File: src/rtl/clk_div_monitor_if.sv
// clk_div_monitor_if: enable/clock-under-test inputs and measurement outputs of clk_div_monitor.
interface clk_div_monitor_if #(parameter int CW = 16);
    logic          en;
    logic          clk_in;
    logic [CW-1:0] period;
    logic [CW-1:0] high_time;
    logic          meas_valid;
    logic          locked;
    logic          err_stuck;
    logic          err_ratio;
    modport master (output en, clk_in, input period, high_time, meas_valid, locked, err_stuck, err_ratio);
    modport slave (input en, clk_in, output period, high_time, meas_valid, locked, err_stuck, err_ratio);
endinterface

File: src/rtl/clk_div_monitor.sv
// clk_div_monitor: measures a divided clock in clk cycles, locks on the expected ratio, flags stuck/ratio errors.
module clk_div_monitor #(
    parameter int N_EXP    = 7,
    parameter int TOL      = 1,
    parameter int LOCK_CNT = 4,
    parameter int CW       = 16
) (
    input logic clk,
    input logic rst,
    clk_div_monitor_if.slave bus
);
    localparam int GW = $clog2(LOCK_CNT + 1);
    localparam logic [CW:0] lo_lim = (CW+1)'(N_EXP > TOL ? N_EXP - TOL : 0);
    localparam logic [CW:0] hi_lim = (CW+1)'(N_EXP + TOL);
    localparam logic [CW-1:0] stuck_at = CW'(2 * N_EXP);

    typedef enum logic [1:0] {IDLE, ARM, TRACK, LOCKED} state_t;

    state_t state, state_n;
    logic s1, s2, s3, rise, good, cap, stuck, bad, hold;
    logic [CW-1:0] cnt, hcnt;
    logic [GW-1:0] good_cnt, good_n;

    assign rise = s2 & ~s3;
    assign good = ({1'b0, cnt} >= lo_lim) && ({1'b0, cnt} <= hi_lim);
    assign hold = !bus.en || state == IDLE;

    // A rise always takes priority over the stuck timeout in the same cycle
    always_comb begin
        state_n = state;
        good_n = good_cnt;
        cap = 1'b0;
        stuck = 1'b0;
        bad = 1'b0;
        if (!bus.en) begin
            state_n = IDLE;
            good_n = '0;
        end else begin
            case (state)
                IDLE: state_n = ARM;
                ARM: state_n = rise ? TRACK : ARM;
                TRACK:
                    if (rise) begin
                        cap = 1'b1;
                        good_n = good ? good_cnt + 1'b1 : '0;
                        state_n = (good && good_cnt == GW'(LOCK_CNT - 1)) ? LOCKED : TRACK;
                    end else if (cnt == stuck_at) begin
                        stuck = 1'b1;
                        good_n = '0;
                        state_n = ARM;
                    end
                LOCKED:
                    if (rise) begin
                        cap = 1'b1;
                        bad = !good;
                        good_n = good ? good_cnt : '0;
                        state_n = good ? LOCKED : TRACK;
                    end else if (cnt == stuck_at) begin
                        stuck = 1'b1;
                        good_n = '0;
                        state_n = ARM;
                    end
            endcase
        end
    end

    always_ff @(posedge clk or posedge rst) begin
        if (rst) begin
            s1 <= 1'b0;
            s2 <= 1'b0;
            s3 <= 1'b0;
            state <= IDLE;
            good_cnt <= '0;
            cnt <= '0;
            hcnt <= '0;
            bus.period <= '0;
            bus.high_time <= '0;
            bus.meas_valid <= 1'b0;
            bus.locked <= 1'b0;
            bus.err_stuck <= 1'b0;
            bus.err_ratio <= 1'b0;
        end else begin
            s1 <= bus.clk_in;
            s2 <= s1;
            s3 <= s2;
            state <= state_n;
            good_cnt <= good_n;
            cnt <= hold ? '0 : rise ? CW'(1) : (&cnt ? cnt : cnt + 1'b1);
            hcnt <= hold ? '0 : rise ? CW'(s2) : (&hcnt ? hcnt : hcnt + CW'(s2));
            bus.meas_valid <= cap;
            bus.locked <= state_n == LOCKED;
            bus.err_stuck <= stuck;
            bus.err_ratio <= bad;
            if (cap) begin
                bus.period <= cnt;
                bus.high_time <= hcnt;
            end
        end
    end
endmodule

File: src/flat_wrapper.sv
// flat-port wrapper written by rule: the top's interface ports become plain ports
module clk_div_monitor_flat 
#(
    parameter int N_EXP    = 7,
    parameter int TOL      = 1,
    parameter int LOCK_CNT = 4,
    parameter int CW       = 16
)
  (clk, rst, bus_en, bus_clk_in, bus_period, bus_high_time, bus_meas_valid, bus_locked, bus_err_stuck, bus_err_ratio);
  clk_div_monitor_if #(.CW(CW)) bus_i ();
  input logic clk;
  input logic rst;
  input wire logic [$bits(bus_i.en)-1:0] bus_en;
  input wire logic [$bits(bus_i.clk_in)-1:0] bus_clk_in;
  output wire logic [$bits(bus_i.period)-1:0] bus_period;
  output wire logic [$bits(bus_i.high_time)-1:0] bus_high_time;
  output wire logic [$bits(bus_i.meas_valid)-1:0] bus_meas_valid;
  output wire logic [$bits(bus_i.locked)-1:0] bus_locked;
  output wire logic [$bits(bus_i.err_stuck)-1:0] bus_err_stuck;
  output wire logic [$bits(bus_i.err_ratio)-1:0] bus_err_ratio;
  assign bus_i.en = bus_en;
  assign bus_i.clk_in = bus_clk_in;
  assign bus_period = bus_i.period;
  assign bus_high_time = bus_i.high_time;
  assign bus_meas_valid = bus_i.meas_valid;
  assign bus_locked = bus_i.locked;
  assign bus_err_stuck = bus_i.err_stuck;
  assign bus_err_ratio = bus_i.err_ratio;
  clk_div_monitor #(.N_EXP(N_EXP), .TOL(TOL), .LOCK_CNT(LOCK_CNT), .CW(CW)) u_core (.clk(clk), .rst(rst), .bus(bus_i));
endmodule
File: config.mk
export PLATFORM = ihp-sg13g2
export DESIGN_NAME = clk_div_monitor_flat
export DESIGN_NICKNAME = d
export VERILOG_FILES = /design/src/rtl/clk_div_monitor_if.sv /design/src/rtl/clk_div_monitor.sv /design/src/flat_wrapper.sv
export SDC_FILE = /design/constraint.sdc
export NUM_CORES = 1
export LEC_CHECK = 0
export BUFFER_PORTS_ARGS = -buffer_cell sg13g2_buf_2
export CORE_MARGIN = 20
export CORE_UTILIZATION = 26
export DETAILED_ROUTE_END_ITERATION = 6
export MAX_ROUTING_LAYER = Metal4
export PLACE_DENSITY = 0.42
export SLEW_MARGIN = 40
export SYNTH_ARGS = -nofsm -noshare
export SYNTH_HDL_FRONTEND = slang
export SYNTH_SLANG_ARGS = --single-unit
export TNS_END_PERCENT = 1
File: constraint.sdc
create_clock -name clk -period 2 [get_ports clk]
set_input_delay 0.2 -clock clk [delete_from_list [all_inputs] [get_ports clk]]
set_output_delay 0.2 -clock clk [all_outputs]
set_load 0.01 [all_outputs]
==> impl_metrics.env, run 1 <==
export IMPL_start_util=0.268
export IMPL_slowest_stage="or4_1"
export IMPL_hold_path_depth=3
export IMPL_period_minus_slack_ps=1410
export IMPL_nWellTaps=0
export IMPL_critPathTopFamily="simple AND/OR/NAND/NOR gates"
export IMPL_yosys_register_bits=76
export IMPL_holdPathEnd="u_core.state[0]$_DFF_PP0_"
export IMPL_cap_violations=0
export IMPL_max_freq_ghz=0.711
export IMPL_worst_setup_path_type="flop to flop"
export IMPL_critPathMaxFanout=8
export IMPL_start_kind="flop"
export IMPL_status="complete, but fails checks"
export IMPL_grt_pass1_wl_mm=18.3
export IMPL_cts_buffer_depth=2
export IMPL_p_leak_nw=1040
export IMPL_wl_per_cell_um=29.4
export IMPL_reg2reg_to="u_core.hcnt[2]$_DFFE_PP0P_"
export IMPL_vias=2473
export IMPL_ios=40
export IMPL_dpl_instance_area_um2=6710
export IMPL_synth_area_um2=6280
export IMPL_pwr_share_comb=0.020
export IMPL_drcViolationCount=0
export IMPL_synth_area_per_cell_um2=20.0
export IMPL_grt_ovfl_total=0
export IMPL_area_growth_pct=19.3
export IMPL_final_cell_area_um2=7490
export IMPL_crit_buf_inv=0
export IMPL_grt_pass1_vias=2687
export IMPL_grt_max_degree=17
export IMPL_core_area_um2=23400
export IMPL_clkSinkCount=76
export IMPL_ant_nets=0
export IMPL_slew_viol_final=0
export IMPL_synth_cells=314
export IMPL_clockRootBuffer="buf_8"
export IMPL_nFillCells=1514
export IMPL_h_tree_depth=4
export IMPL_synth_nets=318
export IMPL_min_from="bus_en"
export IMPL_r2r_start="u_core.state[0]$_DFF_PP0_"
export IMPL_min_path_type="primary input to flop"
export IMPL_drv_fanout=1
export IMPL_rsz0062_at_grt="false"
export IMPL_slew_limit_headroom=0.872
export IMPL_fp_dieW_um=195
export IMPL_r2r_slack_ps=590
export IMPL_antenna_found_initial=0
export IMPL_dp_hpwl_mm=8.58
export IMPL_yosys_top_cells_area="dfrbpq_1 59%, mux2_1 9.8%, a21oi_1 3.0%"
export IMPL_hold_viol=0
export IMPL_yosys_warnings=1
export IMPL_ir_drop_v=0.0120
export IMPL_critPathMaxStageDelay_ps=310
export IMPL_vias_per_cell=6.34
export IMPL_path_cells="o21ai_1, nand2b_1, or4_1, and3_1, mux2_1"
export IMPL_violations="max-fanout violations"
export IMPL_setup_viol=0
export IMPL_clk_latency_ps=300
export IMPL_ys_seq_area_frac=0.593
export IMPL_required_ps=2180
export IMPL_portBuffers=39
export IMPL_die_height_um=195
export IMPL_row_count=40
export IMPL_switching_share=0.146
export IMPL_fin_setup_tns_ps=0
export IMPL_reg2reg_depth=5
export IMPL_power_density_nw_per_um2=515
export IMPL_nets=392
export IMPL_worst_pin_slew_ps=321
export IMPL_critPathArrivalTime_ps=1580
export IMPL_p_clk_frac=0.441
export IMPL_drtIter0Drc=92
export IMPL_drive_gt1_frac=0.172
export IMPL_diodes=0
export IMPL_path_clk_slew_ps=30
export IMPL_end_kind="flop"
export IMPL_clock_skew_ps=5.69
export IMPL_gp_congestion=0.599
export IMPL_synth_cell_type_count=30
export IMPL_synth_top_area_frac=0.593
export IMPL_cts_made_buffers=17
export IMPL_grtUsageTotal=0.0592
export IMPL_drt_first_pass_iters=4
export IMPL_p_int_mw=3.30
export IMPL_p_sw_mw=0.562
export IMPL_synth_area_leader_cell="dfrbpq_1"
export IMPL_cts_tree="built"
export IMPL_min_period_over_period=0.704
export IMPL_wl_mm=11.5
export IMPL_pwr_share_seq=0.539
export IMPL_dieArea_um2=38200
-- power groups by stage --
| stage | logic (mW) | registers, mW | clock network [mW] |
|---|---|---|---|
| global route | 0.0878 | 2.08 | 1.80 |
| CTS | 0.0800 | 2.08 | 1.74 |
| global placement | 0.0787 | 2.10 | 0 |
| finish | 0.0772 | 2.08 | 1.70 |
| floorplan | 0.0506 | 2.10 | 0 |
| detailed placement | 0.0782 | 2.10 | 0 |
-- per-layer routing --
metal	vias up	global-route usage	routed length [um]
Metal1	1314	-	-
Metal2	1128	0.103	6210
Metal4	0	0	104
Metal5	-	-	0
Metal3	31	0.0711	5140
-- final cells by class --
class	count	area, um2	share of cell area
sequential	76	3720	0.497
multi-input combinational	212	2360	0.315
clock buffer	17	749	0.100
timing repair buffer	63	543	0.0724
inverter	18	99.8	0.0133
clock inverter	4	21.8	0.00291
-- cell usage in the layout (no fill, tap or decap) --
cell           netlist  final
nor3_2               4      4
a21oi_1             21     21
buf_8                2      1
nand2b_1             3      3
nor2_1              26     26
mux2_2               1      1
nor3_1              11     11
dfrbpq_1            76     76
dlygate4sd3_1        0      1
or4_1                4      4
nand4_1              4      4
inv_2                1      1
buf_1                4     20
nand2_1             20     20
and2_1              12     12
a21oi_2              1      1
and3_1               6      6
inv_1               17     21
and4_1               5      5
o21ai_1             15     15
nor2b_1              6      6
nand3_1              9      9
or2_1                4      4
mux2_1              34     34
xnor2_1              7      7
buf_2                1     42
a21o_1               4      4
a22oi_1              6      6
buf_16               0     16
nor4_1               8      8
and4_2               1      1
-- kinds of logic after synthesis --
family,Yosys count,share of synthesized area
DFF,76,0.593
xor gates and xnor gates,7,0.0162
buffers and inverters,26,0.0318
AOI/OAI and AO/OA,47,0.0728
muxes,35,0.101
and+or+nand+nor,123,0.185
-- flip-flops by register name, summed over array words and instances (netlist names) --
| name | flops |
|---|---|
| u_core.bus.err_stuck | 1 |
| u_core.s3 | 1 |
| u_core.cnt | 16 |
| u_core.s2 | 1 |
| u_core.bus.err_ratio | 1 |
| u_core.good_cnt | 3 |
| u_core.hcnt | 16 |
| u_core.state | 2 |
| u_core.bus.period | 16 |
| u_core.bus.locked | 1 |
| u_core.bus.meas_valid | 1 |
| u_core.bus.high_time | 16 |
| u_core.s1 | 1 |
-- what timing repair did --
action | CTS | global route
setup buffers | 0 | 0
resized for setup | 0 | 0
hold buffers | 1 | 0
endpoints found under the hold margin | 1 | 0
-- how the worst max path moves through the flow --
| stage | slack [ps] | start | end | cells after the start |
|---|---|---|---|---|
| after global placement | 620 | u_core.s2$_DFF_PP0_ | u_core.bus.high_time[7]$_DFFE_PP0P_ | 5 |
| after global routing | 500 | u_core.state[0]$_DFF_PP0_ | u_core.hcnt[2]$_DFFE_PP0P_ | 5 |
| after floorplan | 270 | rst | u_core.bus.err_ratio$_DFF_PP0_ | 1 |
| after detailed placement | 600 | u_core.state[0]$_DFF_PP0_ | u_core.hcnt[1]$_DFFE_PP0P_ | 5 |
| after CTS | 580 | u_core.state[0]$_DFF_PP0_ | u_core.hcnt[2]$_DFFE_PP0P_ | 5 |
| final | 590 | u_core.state[0]$_DFF_PP0_ | u_core.hcnt[2]$_DFFE_PP0P_ | 5 |
-- through the flow --
stage	hold slack, ps	util	instances	setup WS (ps)	total power [mW]
2_1_floorplan	184	-	314	271	2.15
6_report	118	0.320	390	593	3.86
3_5_place_dp	188	0.286	368	599	2.18
4_1_cts	102	0.320	390	584	3.90
3_3_place_gp	189	0.286	368	623	2.18
5_1_grt	117	0.320	390	498	3.97
-- cell usage after synthesis --
cell / number
a21o_1: 4
a21oi_1: 21
a21oi_2: 1
a22oi_1: 6
and2_1: 12
and3_1: 6
and4_1: 5
and4_2: 1
buf_1: 4
buf_2: 1
buf_4: 1
buf_8: 2
dfrbpq_1: 76
inv_1: 17
inv_2: 1
mux2_1: 34
mux2_2: 1
nand2_1: 20
nand2b_1: 3
nand3_1: 9
nand4_1: 4
nor2_1: 26
nor2b_1: 6
nor3_1: 11
nor3_2: 4
nor4_1: 8
o21ai_1: 15
or2_1: 4
or4_1: 4
xnor2_1: 7
-- worst reg2reg max path, stage delays in order (launching register included) --
cell      delay, ps
dfrbpq_1        250
o21ai_1         210
nand2b_1        270
or4_1           310
and3_1          130
mux2_1          130
Power figures use the tool's default switching activity.
==> run 2: changes to the inputs <==
clock period = 1.4 ns   (was 2 ns; I/O delays follow)
==> run 2 against run 1 <==
The run still ends with max-fanout violations unresolved. Final cell count rose by 5.9%. Fmax rose by 14%. Utilization rose by 0.84 points. Final area rose by 2.6%. Setup slack got worse by 430 ps. Wire length rose by 2.4%. Clock skew fell by 1.3 ps.
==> impl_metrics.env, run 2 (same netlist as run 1, synthesis figures left out) <==
export IMPL_status="complete, but fails checks"
export IMPL_violations="max-fanout violations"
export IMPL_area_growth_pct=22.5
export IMPL_dp_hpwl_mm=8.87
export IMPL_drt_first_pass_iters=4
export IMPL_row_count=40
export IMPL_core_area_um2=23400
export IMPL_critPathMaxFanout=6
export IMPL_holdPathEnd="u_core.state[0]$_DFF_PP0_"
export IMPL_fp_dieW_um=195
export IMPL_diodes=0
export IMPL_h_tree_depth=4
export IMPL_cap_violations=0
export IMPL_required_ps=1580
export IMPL_antenna_found_initial=0
export IMPL_final_common_cell="dfrbpq_1"
export IMPL_clkSinkCount=76
export IMPL_cts_buffer_depth=2
export IMPL_start_kind="flop"
export IMPL_slew_viol_final=0
export IMPL_min_path_type="primary input to flop"
export IMPL_end_kind="flop"
export IMPL_clock_skew_ps=4.44
export IMPL_ios=40
export IMPL_multi_input_area_um2=2360
export IMPL_reg2reg_depth=5
export IMPL_portBuffers=39
export IMPL_cts_made_buffers=17
export IMPL_p_leak_nw=1030
export IMPL_grt_pass1_vias=2774
export IMPL_clk_latency_ps=290
export IMPL_ant_nets=0
export IMPL_start_util=0.268
export IMPL_cts_tree="built"
export IMPL_r2r_start="u_core.hcnt[6]$_DFFE_PP0P_"
export IMPL_ctsResizeCount=0
export IMPL_min_period_over_period=0.884
export IMPL_min_from="bus_en"
export IMPL_power_density_nw_per_um2=719
export IMPL_grt_max_degree=17
export IMPL_vias_per_cell=6.19
export IMPL_worst_setup_path_type="flop to flop"
export IMPL_wl_mm=11.7
export IMPL_drv_fanout=1
export IMPL_grt_ovfl_total=0
export IMPL_wl_per_cell_um=28.4
export IMPL_worst_pin_slew_ps=280
export IMPL_max_freq_ghz=0.808
export IMPL_drtIter0Drc=68
export IMPL_nets=415
export IMPL_period_minus_slack_ps=1240
export IMPL_clockRootBuffer="buf_8"
export IMPL_grtUsageTotal=0.0606
export IMPL_nWellTaps=0
export IMPL_reg2reg_to="u_core.hcnt[2]$_DFFE_PP0P_"
export IMPL_nFillCells=1537
export IMPL_hold_path_depth=3
export IMPL_hold_ws_ps=87.8
export IMPL_dieArea_um2=38200
export IMPL_ir_drop_v=0.00927
export IMPL_die_height_um=195
export IMPL_critPathArrivalTime_ps=1410
export IMPL_slew_limit_headroom=0.888
export IMPL_drcViolationCount=0
export IMPL_gp_congestion=0.611
export IMPL_final_cell_mix="76 x dfrbpq_1, 41 x buf_2, 41 x buf_1"
export IMPL_fin_setup_tns_ps=0
export IMPL_seq_area_um2=3720
export IMPL_grt_pass1_wl_mm=18.7
export IMPL_rsz0062_at_grt="false"
export IMPL_r2r_slack_ps=160
export IMPL_setup_viol=0
export IMPL_path_clk_slew_ps=30
export IMPL_hold_viol=0
export IMPL_vias=2558
export IMPL_drive_gt1_frac=0.169
## run 2: critical path, stage by stage (launching register included)
cell	delay, ps
dfrbpq_1	230
nand4_1	200
or2_1	180
or4_1	240
and3_1	130
mux2_1	130
## run 2: area by class of cell
cell class / instances / area share
inverters: 18 / 0.0132
flip-flops and latches: 76 / 0.484
multi-input cells: 212 / 0.306
repair buffers: 86 / 0.0960
clock inverters: 4 / 0.00283
clock buffers: 17 / 0.0974
## run 2: worst max-delay path by stage
stage | start | end | slack (ps) | depth (start not counted)
final | u_core.hcnt[6]$_DFFE_PP0P_ | u_core.hcnt[2]$_DFFE_PP0P_ | 160 | 5
after global routing | u_core.state[0]$_DFF_PP0_ | u_core.cnt[14]$_DFFE_PP0P_ | 20 | 6
after CTS | u_core.state[0]$_DFF_PP0_ | u_core.hcnt[6]$_DFFE_PP0P_ | 110 | 6
after detailed placement | u_core.state[0]$_DFF_PP0_ | u_core.cnt[14]$_DFFE_PP0P_ | 120 | 6
after global placement | u_core.state[0]$_DFF_PP0_ | u_core.hcnt[9]$_DFFE_PP0P_ | 110 | 6
after floorplan | u_core.cnt[0]$_DFFE_PP0P_ | u_core.cnt[13]$_DFFE_PP0P_ | 290 | 6
## run 2: where the power goes
group | switching [mW] | internal (mW) | total, mW
logic | 0.0782 | 0.0434 | 0.122
clock network | 0.717 | 1.72 | 2.43
registers | 0.0124 | 2.96 | 2.97
## run 2: metal layers
| metal | track usage | vias up | routed length (um) |
|---|---|---|---|
| Metal1 | - | 1370 | - |
| Metal2 | 0.106 | 1174 | 6290 |
| Metal3 | 0.0723 | 14 | 5370 |
| Metal4 | 0 | 0 | 86 |
| Metal5 | - | - | 0 |
## run 2: what timing repair did
| item | in CTS | in global routing |
|---|---|---|
| setup buffers | 0 | 7 |
| hold buffers | 1 | 0 |
| setup endpoints to repair | 0 | 2 |
| hold endpoints to repair | 1 | 0 |
## run 2: metrics by stage
step	util	power (mW)	worst slack (ps)	instances	instance area (um2)
after floorplan	-	3.07	288	314	6280
after global placement	0.292	3.12	110	384	6850
after detailed placement	0.292	3.12	120	384	6850
final	0.328	5.53	162	413	7690
after global routing	0.328	5.69	21.3	413	7690
after CTS	0.326	5.59	107	406	7640
==> run 3: changes to the inputs <==
==> constraint.sdc (replaced) <==
create_clock -name clk -period 1.4 [get_ports clk]
set_input_delay 0.28 -clock clk [delete_from_list [all_inputs] [get_ports clk]]
set_output_delay 0.28 -clock clk [all_outputs]
set_load 0.01 [all_outputs]
==> run 3 against run 2 <==
The flow still finishes with violations (max-fanout violations). Non-clock buffer count unchanged. Fmax decreased by 0.35%. Utilization about the same. Via count increased by 1.7%. Clock power about the same. Final area about the same. Final cell count unchanged. Critical path type unchanged.
==> impl_metrics.env, run 3 (same netlist as run 1, synthesis figures left out) <==
export IMPL_status="complete, but fails checks"
export IMPL_violations="max-fanout violations"
export IMPL_power_density_nw_per_um2=720
export IMPL_worst_setup_path_type="flop to flop"
export IMPL_p_sw_mw=0.817
export IMPL_end_kind="flop"
export IMPL_min_period_over_period=0.888
export IMPL_max_freq_ghz=0.805
export IMPL_antenna_found_initial=0
export IMPL_clkSinkCount=76
export IMPL_worst_pin_slew_ps=281
export IMPL_wl_mm=11.9
export IMPL_path_cells="and2_1, nand3_1, a21oi_2, buf_1, nand3_1, a21oi_1"
export IMPL_setup_viol=0
export IMPL_final_cell_mix="76 x dfrbpq_1, 43 x buf_2, 39 x buf_1"
export IMPL_rsz0062_at_grt="false"
export IMPL_vias_per_cell=6.30
export IMPL_nets=415
export IMPL_fin_setup_tns_ps=0
export IMPL_core_area_um2=23400
export IMPL_dieArea_um2=38200
export IMPL_fin_util=0.328
export IMPL_start_util=0.268
export IMPL_p_clk_frac=0.441
export IMPL_metal3_length_mm=5.39
export IMPL_wl_per_cell_um=28.8
export IMPL_nWellTaps=0
export IMPL_clock_skew_ps=4.86
export IMPL_h_tree_depth=4
export IMPL_start_kind="flop"
export IMPL_vias=2602
export IMPL_drt_first_pass_iters=4
export IMPL_switching_share=0.148
export IMPL_drcViolationCount=0
export IMPL_portBuffers=39
export IMPL_dp_hpwl_mm=9.03
export IMPL_required_ps=1570
export IMPL_grt_pass1_wl_mm=18.8
export IMPL_grt_pass1_vias=2825
export IMPL_critPathTopFamily="simple AND/OR/NAND/NOR gates"
export IMPL_pwr_share_comb=0.022
export IMPL_grtUsageTotal=0.0609
export IMPL_grt_ovfl_total=0
export IMPL_gp_congestion=0.606
export IMPL_pwr_share_seq=0.537
export IMPL_cts_tree="built"
export IMPL_fp_dieW_um=195
export IMPL_ir_drop_v=0.00701
export IMPL_critPathArrivalTime_ps=1410
export IMPL_hold_viol=0
export IMPL_area_growth_pct=22.5
export IMPL_crit_buf_inv=1
export IMPL_drive_gt1_frac=0.177
export IMPL_slowest_stage="dfrbpq_1"
export IMPL_slew_limit_headroom=0.888
export IMPL_metal2_length_mm=6.38
export IMPL_ant_nets=0
export IMPL_p_int_mw=4.72
export IMPL_cp_depth=6
export IMPL_path_clk_slew_ps=30
export IMPL_drv_fanout=1
export IMPL_critPathMaxFanout=8
export IMPL_ctsResizeCount=0
export IMPL_drtIter0Drc=66
export IMPL_final_common_cell="dfrbpq_1"
export IMPL_ctsHoldBuffers=0
export IMPL_clk_latency_ps=300
export IMPL_p_leak_nw=1030
export IMPL_postCtsSetupRepairBufs=0
export IMPL_cts_buffer_depth=2
export IMPL_cts_made_buffers=17
export IMPL_cap_violations=0
export IMPL_crit_top_cell="nand3_1"
export IMPL_critPathMaxStageDelay_ps=250
export IMPL_clockRootBuffer="buf_8"
export IMPL_slew_viol_final=0
export IMPL_grt_max_degree=17
export IMPL_dr_wl_metal4_um=137
export IMPL_min_path_type="primary input to flop"
export IMPL_ios=40
export IMPL_reg2reg_depth=6
export IMPL_period_minus_slack_ps=1240
export IMPL_hold_path_depth=1
export IMPL_diodes=0
export IMPL_die_height_um=195
export IMPL_row_count=40
run 3: layer usage:
metal	part of all wire	up-vias	global-route usage
Metal1	-	1369	-
Metal3	0.45	33	0.0742
Metal2	0.54	1200	0.104
Metal4	0.012	0	0
Metal5	0	-	-
run 3: path summary, 6_finish.rpt:
path | from | end | slack [ps]
worst min-delay path | bus_clk_in | u_core.s1$_DFF_PP0_ | 70
max in group asynchronous | rst | u_core.bus.meas_valid$_DFF_PP0_ | 740
worst max register to register | u_core.hcnt[0]$_DFFE_PP0P_ | u_core.hcnt[8]$_DFFE_PP0P_ | 160
worst max-delay path | u_core.hcnt[0]$_DFFE_PP0P_ | u_core.hcnt[8]$_DFFE_PP0P_ | 160
worst min register to register | u_core.s1$_DFF_PP0_ | u_core.s2$_DFF_PP0_ | 200
min in group asynchronous | rst | u_core.bus.high_time[6]$_DFFE_PP0P_ | 240
run 3: area by class of cell:
| cell class | count | area (um2) |
|---|---|---|
| Inverter | 18 | 102 |
| Clock buffer | 17 | 749 |
| Clock inverter | 4 | 21.8 |
| Fill cell | 1519 | 15700 |
| Sequential cell | 76 | 3720 |
| Timing Repair Buffer | 86 | 740 |
| Multi-Input combinational cell | 212 | 2360 |
run 3: power by group through the flow:
stage | clock (mW) | sequential (mW) | combinational [mW]
final | 2.44 | 2.97 | 0.122
after global routing | 2.58 | 2.97 | 0.136
after CTS | 2.50 | 2.97 | 0.125
after detailed placement | 0 | 3.00 | 0.124
after global placement | 0 | 3.00 | 0.125
after floorplan | 0 | 3.00 | 0.0724
run 3: through the flow:
stage                     hold WS, ps  instances  total power, mW  cell area (um2)  setup slack, ps
after floorplan                   184        314             3.07             6280              251
after global placement            190        392             3.12             6920              148
after detailed placement          190        392             3.12             6920              119
after CTS                        55.1        413             5.59             7690              142
after global routing             42.2        413             5.69             7690             31.1
final                            70.6        413             5.54             7690              157
run 3: worst register-to-register path, delay by kind of cell (launching register included):
kind                   cells  stage delay (ps)
AND/OR/NAND/NOR            3              430
buffers and inverters      1              150
flip-flops                 1              250
AO/OA/AOI/OAI              2              290
